$ cat src/rtl/uart_rx.sv
// uart_rx: oversampling UART receiver, 8N1-style framing with a framing-error pulse
module uart_rx #(
  parameter int DataWidth      = 8,
  parameter int OversampleRate = 16
) (
  input  logic                 clk_i,
  input  logic                 rst_i,
  input  logic                 tick_i,
  input  logic                 rxd_i,
  output logic [DataWidth-1:0] data_o,
  output logic                 dv_o,
  output logic                 frame_err_o,
  output logic                 busy_o
);
  localparam int TW = $clog2(OversampleRate);
  localparam int BW = DataWidth > 2 ? $clog2(DataWidth) : 1;
  typedef enum logic [1:0] {IDLE, START, DATA, STOP} state_t;
  state_t               state;
  logic [1:0]           sync;
  logic                 rxd_s, rxd_s_prev, mid, last;
  logic [TW-1:0]        tcnt;
  logic [BW-1:0]        bcnt;
  logic [DataWidth-1:0] shreg;
  assign rxd_s  = sync[1];
  assign busy_o = state != IDLE;
  assign mid    = tick_i && tcnt == TW'(OversampleRate / 2 - 1);
  assign last   = tick_i && tcnt == TW'(OversampleRate - 1);
  // Synchroniser, edge register and frame FSM; counters advance only on ticks
  always_ff @(posedge clk_i or posedge rst_i) begin
    if (rst_i) begin
      sync        <= 2'b11;
      rxd_s_prev  <= 1'b1;
      state       <= IDLE;
      tcnt        <= '0;
      bcnt        <= '0;
      shreg       <= '0;
      data_o      <= '0;
      dv_o        <= 1'b0;
      frame_err_o <= 1'b0;
    end else begin
      sync        <= {sync[0], rxd_i};
      rxd_s_prev  <= rxd_s;
      dv_o        <= 1'b0;
      frame_err_o <= 1'b0;
      case (state)
        IDLE: if (rxd_s_prev && !rxd_s) begin
          tcnt  <= '0;
          state <= START;
        end
        START: if (mid) begin
          tcnt  <= '0;
          bcnt  <= '0;
          state <= rxd_s ? IDLE : DATA;
        end else if (tick_i) tcnt <= tcnt + TW'(1);
        DATA: if (last) begin
          shreg <= DataWidth'({rxd_s, shreg} >> 1);
          tcnt  <= '0;
          bcnt  <= bcnt == BW'(DataWidth - 1) ? bcnt : bcnt + BW'(1);
          state <= bcnt == BW'(DataWidth - 1) ? STOP : DATA;
        end else if (tick_i) tcnt <= tcnt + TW'(1);
        STOP: if (last) begin
          dv_o        <= rxd_s;
          frame_err_o <= !rxd_s;
          data_o      <= rxd_s ? shreg : data_o;
          state       <= IDLE;
        end else if (tick_i) tcnt <= tcnt + TW'(1);
        default: state <= IDLE;
      endcase
    end
  end
endmodule

$ cat config.mk
export PLATFORM = asap7
export DESIGN_NAME = uart_rx
export DESIGN_NICKNAME = d
export VERILOG_FILES = /design/src/rtl/uart_rx.sv
export SDC_FILE = /design/constraint.sdc
export NUM_CORES = 1
export LEC_CHECK = 0
export BUFFER_PORTS_ARGS = -buffer_cell BUFx2_ASAP7_75t_R
export CORE_ASPECT_RATIO = 0.6
export CORE_MARGIN = 3
export CORE_UTILIZATION = 63
export CORNER = TC
export CTS_CLUSTER_DIAMETER = 20
export DETAILED_ROUTE_END_ITERATION = 12
export PLACE_DENSITY = 0.89
export SYNTH_ARGS = -nofsm -noshare
export SYNTH_HDL_FRONTEND = slang
export SYNTH_SLANG_ARGS = --single-unit
$ cat constraint.sdc
# times in ps, capacitances in fF
create_clock -name clk_i -period 440 [get_ports clk_i]
set_clock_uncertainty 15 [all_clocks]
set_input_delay 88 -clock clk_i [delete_from_list [all_inputs] [get_ports clk_i]]
set_output_delay 88 -clock clk_i [all_outputs]
set_load 3 [all_outputs]
==> impl_metrics.tcl, run 1 <==
set metrics [dict create \
    layoutNonFillerInstCount 216 \
    clock_latency_ps 50 \
    hold_start "rxd_i" \
    maxSlewViolCount 0 \
    reg2reg_from "state[0]" \
    drv_cap 0 \
    cts_resized 0 \
    synth_most_common_cell "DFFASRHQNx1" \
    synth_cell_types 25 \
    yosysSeqAreaShare_pct 54.09 \
    crit_start "state[0]" \
    synth_compound_area_share_pct 20.60 \
    cts_hold_buf 0 \
    critPathKind "reg2out" \
    cp_max_fo 8 \
    antenna_cells 0 \
    cts.sinks 30 \
    ys.flop_type "DFFASRHQNx1" \
    yosysTopAreaCellShare_pct 54.09 \
    post-route-period-util_pct 79.75 \
    outcome "finished clean" \
    coreArea_um2 29.96 \
    grt_use_total_pct 3.379 \
    postRouteAntennaNets 0 \
    grt_max_degree 19 \
    start_kind "flop" \
    vias_per_cell 6.352 \
    synth_area_leaders "DFFASRHQNx1, OA21x2, NAND2x1" \
    worst_slew_pin_slew_ps 162.8 \
    post_drt_wl_per_cell_um 1.718 \
    die_w_um 13.46 \
    relSlewSlack_pct 49.13 \
    drcViolationCount 0 \
    finalHoldViolCount 0 \
    numCtsBuffers 5 \
    synthAdderAreaFrac_pct 0 \
    ys_seq_elements 30 \
    areaGrowthSynthToFinish_pct 15.95 \
    die_area_um2 140.9 \
    grt_pass1_vias 1246 \
    post-cts-setup-buffers 0 \
    reg2reg_slack_ps 113 \
    clk_pin_slew_worst_paths_ps 28 \
    period_minus_slack_ps 350.9 \
    grt_overflow 0 \
    synth-simple-area-share_pct 15.74 \
    worst-endpoint-arrival_ps 248 \
    synthCells 139 \
    finalPower_uw 193.5 \
    port_buffers 14 \
    synthTopCellsByCount "DFFASRHQNx1, INVx1, OA21x2" \
    final_nets 189 \
    drt-initial-drc-count 55 \
    synth_comb_area_leader "compound AO/OA/AOI/OAI gates" \
    synth_area_leader_cell "DFFASRHQNx1" \
    root_buffer "BUFx2" \
    clockBufferDepth 2 \
    vias 1372 \
    utilization_pct 81.36 \
    end_kind "output port" \
    rsz0062_at_grt "false" \
    place_inst 208 \
    dp.final_hpwl_um 282.9 \
    drive_above_1_share_pct 26.88 \
    syn_area_per_cell_um2 0.1513 \
    dr.pass1.iters 4 \
    gp_congestion 0.5412 \
    yosys.area_share.xor_xnor_pct 0.7628 \
    ios 15 \
    syn_area_um2 21.02 \
    yosysWarnings 1 \
    cp_data_required_time_ps 337 \
    fmax_mhz 2850 \
    ir_worst_vdd_uv 2431 \
    start_util_pct 70.17 \
    die_h_um 10.47 \
    p_per_area_nw_per_um2 7939 \
    wirelength_um 371 \
    hold_path_class "in2reg" \
    cts_max_level 2 \
    p_leak_uw 0.01746 \
    fin_tns_setup_ps 0 \
    cts_tree "built" \
    setup_viol 0 \
    grt_first_pass_wirelength_um 603 \
    synthArstFlopShare_pct 100.0 \
    rows 15 \
]
critical path, cell delays in order, from the launching register on:
cell and delay [ps]:
DFFASRHQNx1 97, AND2x2 44, INVx1 24, BUFx2 31
final timing paths:
kind | end | cells after the start
min in group asynchronous | bcnt[0] | 2
min | sync[0] | 1
max | busy_o | 3
max in group asynchronous | shreg[2] | 3
min reg2reg | sync[1] | 1
max reg2reg | data_o[4] | 4
area by class of cell:
class	count	area, µm²
flip-flops and latches	30	11.37
multi-input cells	79	7.800
fillers	134	5.584
tie cells	30	1.312
repair buffers	15	1.108
inverters	24	1.094
well taps	30	0.8748
clock buffers	8	0.8165
state kept, by name, indices dropped and copies added, names as in the netlist:
signal,count
tcnt,4
dv_o,1
data_o,8
bcnt,3
state,2
shreg,8
rxd_s_prev,1
frame_err_o,1
sync,2
cell usage in the layout, fill, tap and decap left out, types with 7 or more instances in the layout:
master,synthesis,routed
BUFx2,1,20
DFFASRHQNx1,30,30
AND2x2,8,8
OA21x2,15,15
AND3x1,7,7
AOI21x1,8,8
INVx1,23,23
AO21x1,11,11
NAND2x1,13,13
TIEHIx1,1,30
kinds of logic after synthesis:
logic type	count (synthesis)
and+or+nand+nor	37
AOI/OAI and AO/OA	41
other	1
DFF	30
buffers and inverters	29
xor gates and xnor gates	1
metrics by stage:
step | setup slack, ps | hold slack (ps) | cell area [µm²]
2_1_floorplan | 165.8 | 31.63 | 22.29
3_3_place_gp | 114.1 | 32.50 | 23.56
3_5_place_dp | 111.2 | 36.25 | 23.56
4_1_cts | 88.65 | 19.76 | 24.38
5_1_grt | 80.15 | 17.04 | 24.38
6_report | 89.12 | 21.50 | 24.38
power by group:
group | internal [µW] | switching, µW | total, µW | leakage [µW]
combinational | 24.9 | 28.1 | 53.0 | 0.0115
clock | 30.7 | 26.4 | 57.1 | 0.000955
sequential | 71.0 | 12.4 | 83.4 | 0.00504
total | 127 | 66.9 | 194 | 0.0175
routing by layer:
layer / track usage [%] / routed length [µm] / vias up
M1: - / - / 515
M2: 7.387 / 136 / 723
M3: 6.150 / 171 / 119
M4: 1.910 / 53 / 15
M5: 1.090 / 10 / 0
M6: 0 / 0 / 0
M7: 0 / 0 / -
No activity file was read; power rests on OpenSTA's default activity.
==> run 2, diff against run 1 <==
--- a/config.mk
+++ b/config.mk
@@ -5,14 +5,15 @@
 export SDC_FILE = /design/constraint.sdc
 export NUM_CORES = 1
 export LEC_CHECK = 0
+export ABC_AREA = 1
 export BUFFER_PORTS_ARGS = -buffer_cell BUFx2_ASAP7_75t_R
 export CORE_ASPECT_RATIO = 0.6
 export CORE_MARGIN = 3
-export CORE_UTILIZATION = 63
+export CORE_UTILIZATION = 53
 export CORNER = TC
 export CTS_CLUSTER_DIAMETER = 20
 export DETAILED_ROUTE_END_ITERATION = 12
-export PLACE_DENSITY = 0.89
+export PLACE_DENSITY = 0.81
 export SYNTH_ARGS = -nofsm -noshare
 export SYNTH_HDL_FRONTEND = slang
 export SYNTH_SLANG_ARGS = --single-unit
==> constraint.sdc (replaced) <==
# times in ps, capacitances in fF
create_clock -name clk_i -period 300 [get_ports clk_i]
set_clock_uncertainty 15 [all_clocks]
set_input_delay 60 -clock clk_i [delete_from_list [all_inputs] [get_ports clk_i]]
set_output_delay 60 -clock clk_i [all_outputs]
set_load 3 [all_outputs]
==> run 2 against run 1 <==
Compared with the run above:
- core utilization shrank 15 points
- setup slack lost 73 ps
- area after synthesis is 14% higher
- non-clock buffer count rose by 4
- synthesized cell count grew 17%
- via count increased by 9.8%
- total power grew 100%
- combinational power rose to 2.6 times the previous value
- die area rose by 17%
- global-route usage down 0.32 points
- sequential power up 110%
- cell count up 17%
- critical endpoint unchanged
- highest routed layer unchanged
==> impl_metrics.tcl, run 2 <==
set metrics [dict create \
    gp_congestion 0.5437 \
    synthArstFlopShare_pct 100.0 \
    cts_tree "built" \
    grt_max_degree 18 \
    relSlewSlack_pct 55.72 \
    drive_above_1_share_pct 26.27 \
    synth_most_common_cell "DFFASRHQNx1" \
    post_drt_wl_per_cell_um 1.621 \
    clock_latency_ps 51 \
    vias 1506 \
    cp_max_fo 5 \
    areaGrowthSynthToFinish_pct 17.45 \
    ys.flop_type "DFFASRHQNx1" \
    max_stage_delay_ps 76 \
    crit_buf_inv 2 \
    port_buffers 14 \
    coreArea_um2 41.99 \
    drv_cap 0 \
    worst_slew_pin_slew_ps 141.7 \
    end_kind "output port" \
    syn_area_per_cell_um2 0.1466 \
    ios 15 \
    cp_top_family "flip-flops" \
    m3_length_um 192 \
    synth_area_leaders "DFFASRHQNx1, NAND2x1, OAI21x1" \
    final_cell_mix "DFFASRHQNx1, TIEHIx1, INVx1, NAND2x1, BUFx2" \
    syn_area_um2 23.90 \
    reg2regPathDepth 5 \
    reg.largest.list "data_o x8, shreg x8, tcnt x4" \
    numCtsBuffers 5 \
    synthTopCellsByCount "DFFASRHQNx1, INVx1, NAND2x1" \
    cp_cell_sequence "AND2x2, INVx2, BUFx2" \
    fmax_mhz 3521 \
    path_depth 3 \
    ir_worst_vdd_uv 4107 \
    period_minus_slack_ps 284.0 \
    rsz0062_at_grt "false" \
    cts_max_level 2 \
    start_util_pct 56.91 \
    drcViolationCount 0 \
    antenna_cells 0 \
    slowest_stage "DFFASRHQNx1" \
    die_area_um2 164.3 \
    die_h_um 11.20 \
    finalPower_uw 396.3 \
    outcome "finished clean" \
    cts.sinks 30 \
    dr.pass1.iters 2 \
    drt-initial-drc-count 39 \
    wl_m4_um 37 \
    wirelength_m2_um 169 \
    setup_viol 0 \
    root_buffer "BUFx2" \
    rows 18 \
    clockBufferDepth 2 \
    synth_cell_types 27 \
    grt_first_pass_wirelength_um 638 \
    maxSlewViolCount 0 \
    synthCells 163 \
    ys_seq_elements 30 \
    whs_path_depth 2 \
    vias_per_cell 5.953 \
    hold_path_class "in2reg" \
    cp_data_required_time_ps 225 \
    start_kind "flop" \
    grt_use_total_pct 3.062 \
    postRouteAntennaNets 0 \
    yosysWarnings 1 \
    p_leak_uw 0.01996 \
    fin_tns_setup_ps 0 \
    dp.final_hpwl_um 317.5 \
    die_w_um 14.67 \
    synth_area_leader_cell "DFFASRHQNx1" \
    yosysSeqAreaShare_pct 47.59 \
    grt_pass1_vias 1376 \
    post-route-period-util_pct 94.68 \
    p_per_area_nw_per_um2 14120 \
    grt_overflow 0 \
    finalHoldViolCount 0 \
    yosysTopAreaCellShare_pct 47.59 \
    worst-endpoint-arrival_ps 209 \
    final_nets 220 \
    wirelength_um 410 \
    clk_pin_slew_worst_paths_ps 29 \
    critPathKind "reg2out" \
]
-- run 2: cell count changes after synthesis, moves of 4 or more --
cell	previous run	this run
INVx2	0	6
AO21x2	0	4
AO21x1	11	3
AND3x1	7	2
AOI21x1	8	4
OAI21x1	1	13
NAND3x1	0	6
NAND2x1	13	24
OA21x2	15	6
AND2x2	8	2
NOR2x1	3	17
-- run 2: area by class of cell --
cell class	count	area, µm²
repair buffers	19	1.443
tie cells	30	1.312
flip-flops and latches	30	11.37
fillers	221	13.92
multi-input cells	97	10.47
well taps	36	1.050
inverters	33	1.604
clock buffers	8	0.8165
-- run 2: kinds of logic after synthesis --
logic type / synth area share, %
AO/OA/AOI/OAI: 16.11
XOR/XNOR: 2.013
buffers and inverters: 8.420
flip-flops: 47.59
other: 0.1830
AND/OR/NAND/NOR: 25.69
-- run 2: routing by layer --
| metal | track usage (%) | up-vias | share of wire [%] |
|---|---|---|---|
| M5 | 0.7956 | 0 | 2.4 |
| M4 | 1.785 | 17 | 9.0 |
| M3 | 5.520 | 78 | 47 |
| M2 | 6.878 | 833 | 41 |
| M7 | 0 | - | 0 |
| M6 | 0 | 0 | 0 |
| M1 | - | 578 | - |
-- run 2: stage by stage --
step / cell area, µm² / hold slack (ps) / setup WS [ps] / util (%) / std cells
2_1_floorplan: 25.17 / 31.63 / 41.44 / - / 192
3_3_place_gp: 27.09 / 33.06 / 28.32 / 64.51 / 243
3_5_place_dp: 27.09 / 33.44 / 26.75 / 64.51 / 243
4_1_cts: 28.07 / 6.093 / 16.61 / 66.84 / 253
5_1_grt: 28.07 / 2.590 / 11.10 / 66.84 / 253
6_report: 28.07 / 6.623 / 15.97 / 66.84 / 253
-- run 2: path summary, 6_finish.rpt --
check	from	to	slack [ps]
max reg2reg	tcnt[2]	shreg[3]	22
min reg2reg	sync[0]	sync[1]	32
max in group asynchronous	rst_i	data_o[4]	165
min	rxd_i	sync[0]	7
min in group asynchronous	rst_i	frame_err_o	21
max	state[0]	busy_o	16
-- run 2: report_power, final --
| part | switching, µW | internal (µW) | total [µW] |
|---|---|---|---|
| registers | 36.9 | 134 | 171 |
| logic | 75.2 | 64.4 | 140 |
| clock network | 40.9 | 45.1 | 85.9 |
-- run 2: what timing repair did --
action | 4_1_cts | 5_1_grt
setup endpoints to repair | 1 | 0
gates resized for setup | 0 | 0
hold buffers | 1 | 0
endpoints found under the hold margin | 1 | 0
setup buffers | 1 | 0
==> run 3, diff against run 2 <==
--- a/config.mk
+++ b/config.mk
@@ -14,6 +14,8 @@
 export CTS_CLUSTER_DIAMETER = 20
 export DETAILED_ROUTE_END_ITERATION = 12
 export PLACE_DENSITY = 0.81
+export RECOVER_POWER = 50
+export SETUP_SLACK_MARGIN = 40.0
 export SYNTH_ARGS = -nofsm -noshare
 export SYNTH_HDL_FRONTEND = slang
 export SYNTH_SLANG_ARGS = --single-unit
==> run 3 against run 2 <==
Compared with the run above:
- hold slack lost 0.13 ps
- largest cell class unchanged
- non-clock buffer count grew 14
- die area is the same
- setup slack gained 10 ps
- register-to-register slack gained 5 ps
- sequential power shrank 3%
- sequential share of layout area shrank 2.7 points
- combinational power grew 18%
- critical path depth grew 4
- count of clock-buffer cells in the layout is the same
- largest power group unchanged
==> impl_metrics.tcl, run 3 (same netlist as run 2, synthesis figures left out) <==
set metrics [dict create \
    critPathKind "reg2reg" \
    vias_per_cell 6.052 \
    reg2reg_from "sync[1]" \
    dp_slack_ps 26.75 \
    cts.sinks 30 \
    seq_power_share_pct 39.8 \
    worst-endpoint-arrival_ps 293 \
    reg2regPathDepth 7 \
    hold_slack_ps 6.497 \
    cp_cell_sequence "INVx1, NOR2x1, NOR2x1, AOI21x1, INVx1, OAI21x1, NAND2x1" \
    cts_max_level 2 \
    outcome "finished clean" \
    clk_pin_slew_worst_paths_ps 29 \
    post_drt_wl_per_cell_um 1.722 \
    ir_worst_vdd_uv 3826 \
    die_area_um2 164.3 \
    ios 15 \
    die_w_um 14.67 \
    clock_latency_ps 52 \
    grt_use_m2_pct 7.532 \
    cp_data_required_time_ps 319 \
    wirelength_um 465 \
    cp_max_fo 5 \
    reg2reg_to "state[0]" \
    clockBufferDepth 2 \
    crit_start "sync[1]" \
    port_buffers 14 \
    dr.pass1.iters 3 \
    relSlewSlack_pct 56.77 \
    grtUsagem4_pct 1.954 \
    grt_overflow 0 \
    grt_pass1_vias 1462 \
    path_depth 7 \
    vias 1634 \
    combPwrFrac_pct 39.4 \
    nFillCells 216 \
    setup_viol 0 \
    grt_max_degree 17 \
    fin_tns_setup_ps 0 \
    cp_top_family "flip-flops" \
    final_cell_mix "DFFASRHQNx1, TIEHIx1, INVx1, NAND2x1, BUFx2" \
    hold_path_class "in2reg" \
    layoutNonFillerInstCount 270 \
    numCtsBuffers 5 \
    period_minus_slack_ps 273.6 \
    finalHoldViolCount 0 \
    rows 18 \
    gp_congestion 0.5437 \
    p_switching_uw 159.8 \
    coreArea_um2 41.99 \
    fmax_mhz 3654 \
    drcViolationCount 0 \
    utilization_pct 71.56 \
    p_leak_uw 0.02331 \
    postRouteAntennaNets 0 \
    antenna_cells 0 \
    cp-endpoint "state[0]" \
    start_kind "flop" \
    busiest_layer "M2" \
    final_nets 237 \
    grt_use_total_pct 3.386 \
    die_h_um 11.20 \
    maxSlewViolCount 0 \
    end_kind "flop" \
    p_int_uw 257.6 \
    reg.largest.list "data_o x8, shreg x8, tcnt x4" \
    dp.final_hpwl_um 317.5 \
    max_stage_delay_ps 76 \
    rsz0062_at_grt "true" \
    worst_slew_pin_slew_ps 138.3 \
    post-route-period-util_pct 91.21 \
    drt-initial-drc-count 31 \
    drv_cap 0 \
    slowest_stage "DFFASRHQNx1" \
    root_buffer "BUFx2" \
    use_m3_pct 6.245 \
    start_util_pct 56.91 \
    pwr-share-clk_pct 20.8 \
    cts_tree "built" \
    areaGrowthSynthToFinish_pct 25.75 \
    grt_first_pass_wirelength_um 702 \
    p_per_area_nw_per_um2 13890 \
    post-route-worst-setup-slack_ps 26.36 \
    sw_frac_of_total_pct 38.28 \
    drive_above_1_share_pct 32.05 \
    crit_buf_inv 2 \
    reg2reg_slack_ps 26 \
    place_inst 243 \
]
run 3: cell count changes in the layout (fill, tap and decap cells not counted), sizes merged:
cell,change
BUF,+14
NAND2,+3
run 3: power groups by stage:
stage          combinational [µW]  clock [µW]  sequential, µW
2_1_floorplan                 123           0             172
3_3_place_gp                  135           0             173
3_5_place_dp                  138           0             174
4_1_cts                       158        85.8             166
5_1_grt                       172        89.9             168
6_report                      165        86.7             166
run 3: cell type report:
type / count / area (µm²) / share of cell area (%)
flip-flops and latches: 30 / 11.37 / 37.85
multi-input cells: 100 / 11.14 / 37.07
inverters: 33 / 1.560 / 5.192
well taps: 36 / 1.050 / 3.493
tie cells: 30 / 1.312 / 4.367
repair buffers: 33 / 2.799 / 9.316
clock buffers: 8 / 0.8165 / 2.717
run 3: stage by stage:
stage | instance area [µm²] | power [µW]
final | 30.05 | 417.5
after global routing | 30.05 | 429.6
after CTS | 29.29 | 410.6
after detailed placement | 27.09 | 312.1
after global placement | 27.09 | 308.1
after floorplan | 25.17 | 295.0
run 3: how the worst min path moves through the flow:
stage                     startpoint       to  slack (ps)  depth (start not counted)
after global placement       sync[0]  sync[1]          33                          1
final                          rxd_i  sync[0]           6                          2
after detailed placement     sync[0]  sync[1]          33                          1
after global routing           rxd_i  sync[0]           2                          2
after floorplan              sync[0]  sync[1]          32                          1
after CTS                      rxd_i  sync[0]           6                          2
run 3: worst reg2reg max path, stage by stage (launching register included):
cell	delay (ps)
DFFASRHQNx1	76
INVx1	51
NOR2x1	24
NOR2x1	26
AOI21x1	24
INVx1	16
OAI21x1	12
NAND2x1	13
run 3: repair_timing:
item,in CTS,in global routing
hold buffers,1,0
setup endpoints to repair,22,27
cloned,2,1
pin swaps,3,5
setup buffers,11,4
gates resized for setup,3,9
endpoints found under the hold margin,1,0
run 3: per-layer routing:
layer  wire length [µm]  up-vias
M7                    0        -
M1                    -      615
M2                  169      899
M4                   64       13
M5                    8        0
M6                    0        0
M3                  222      107
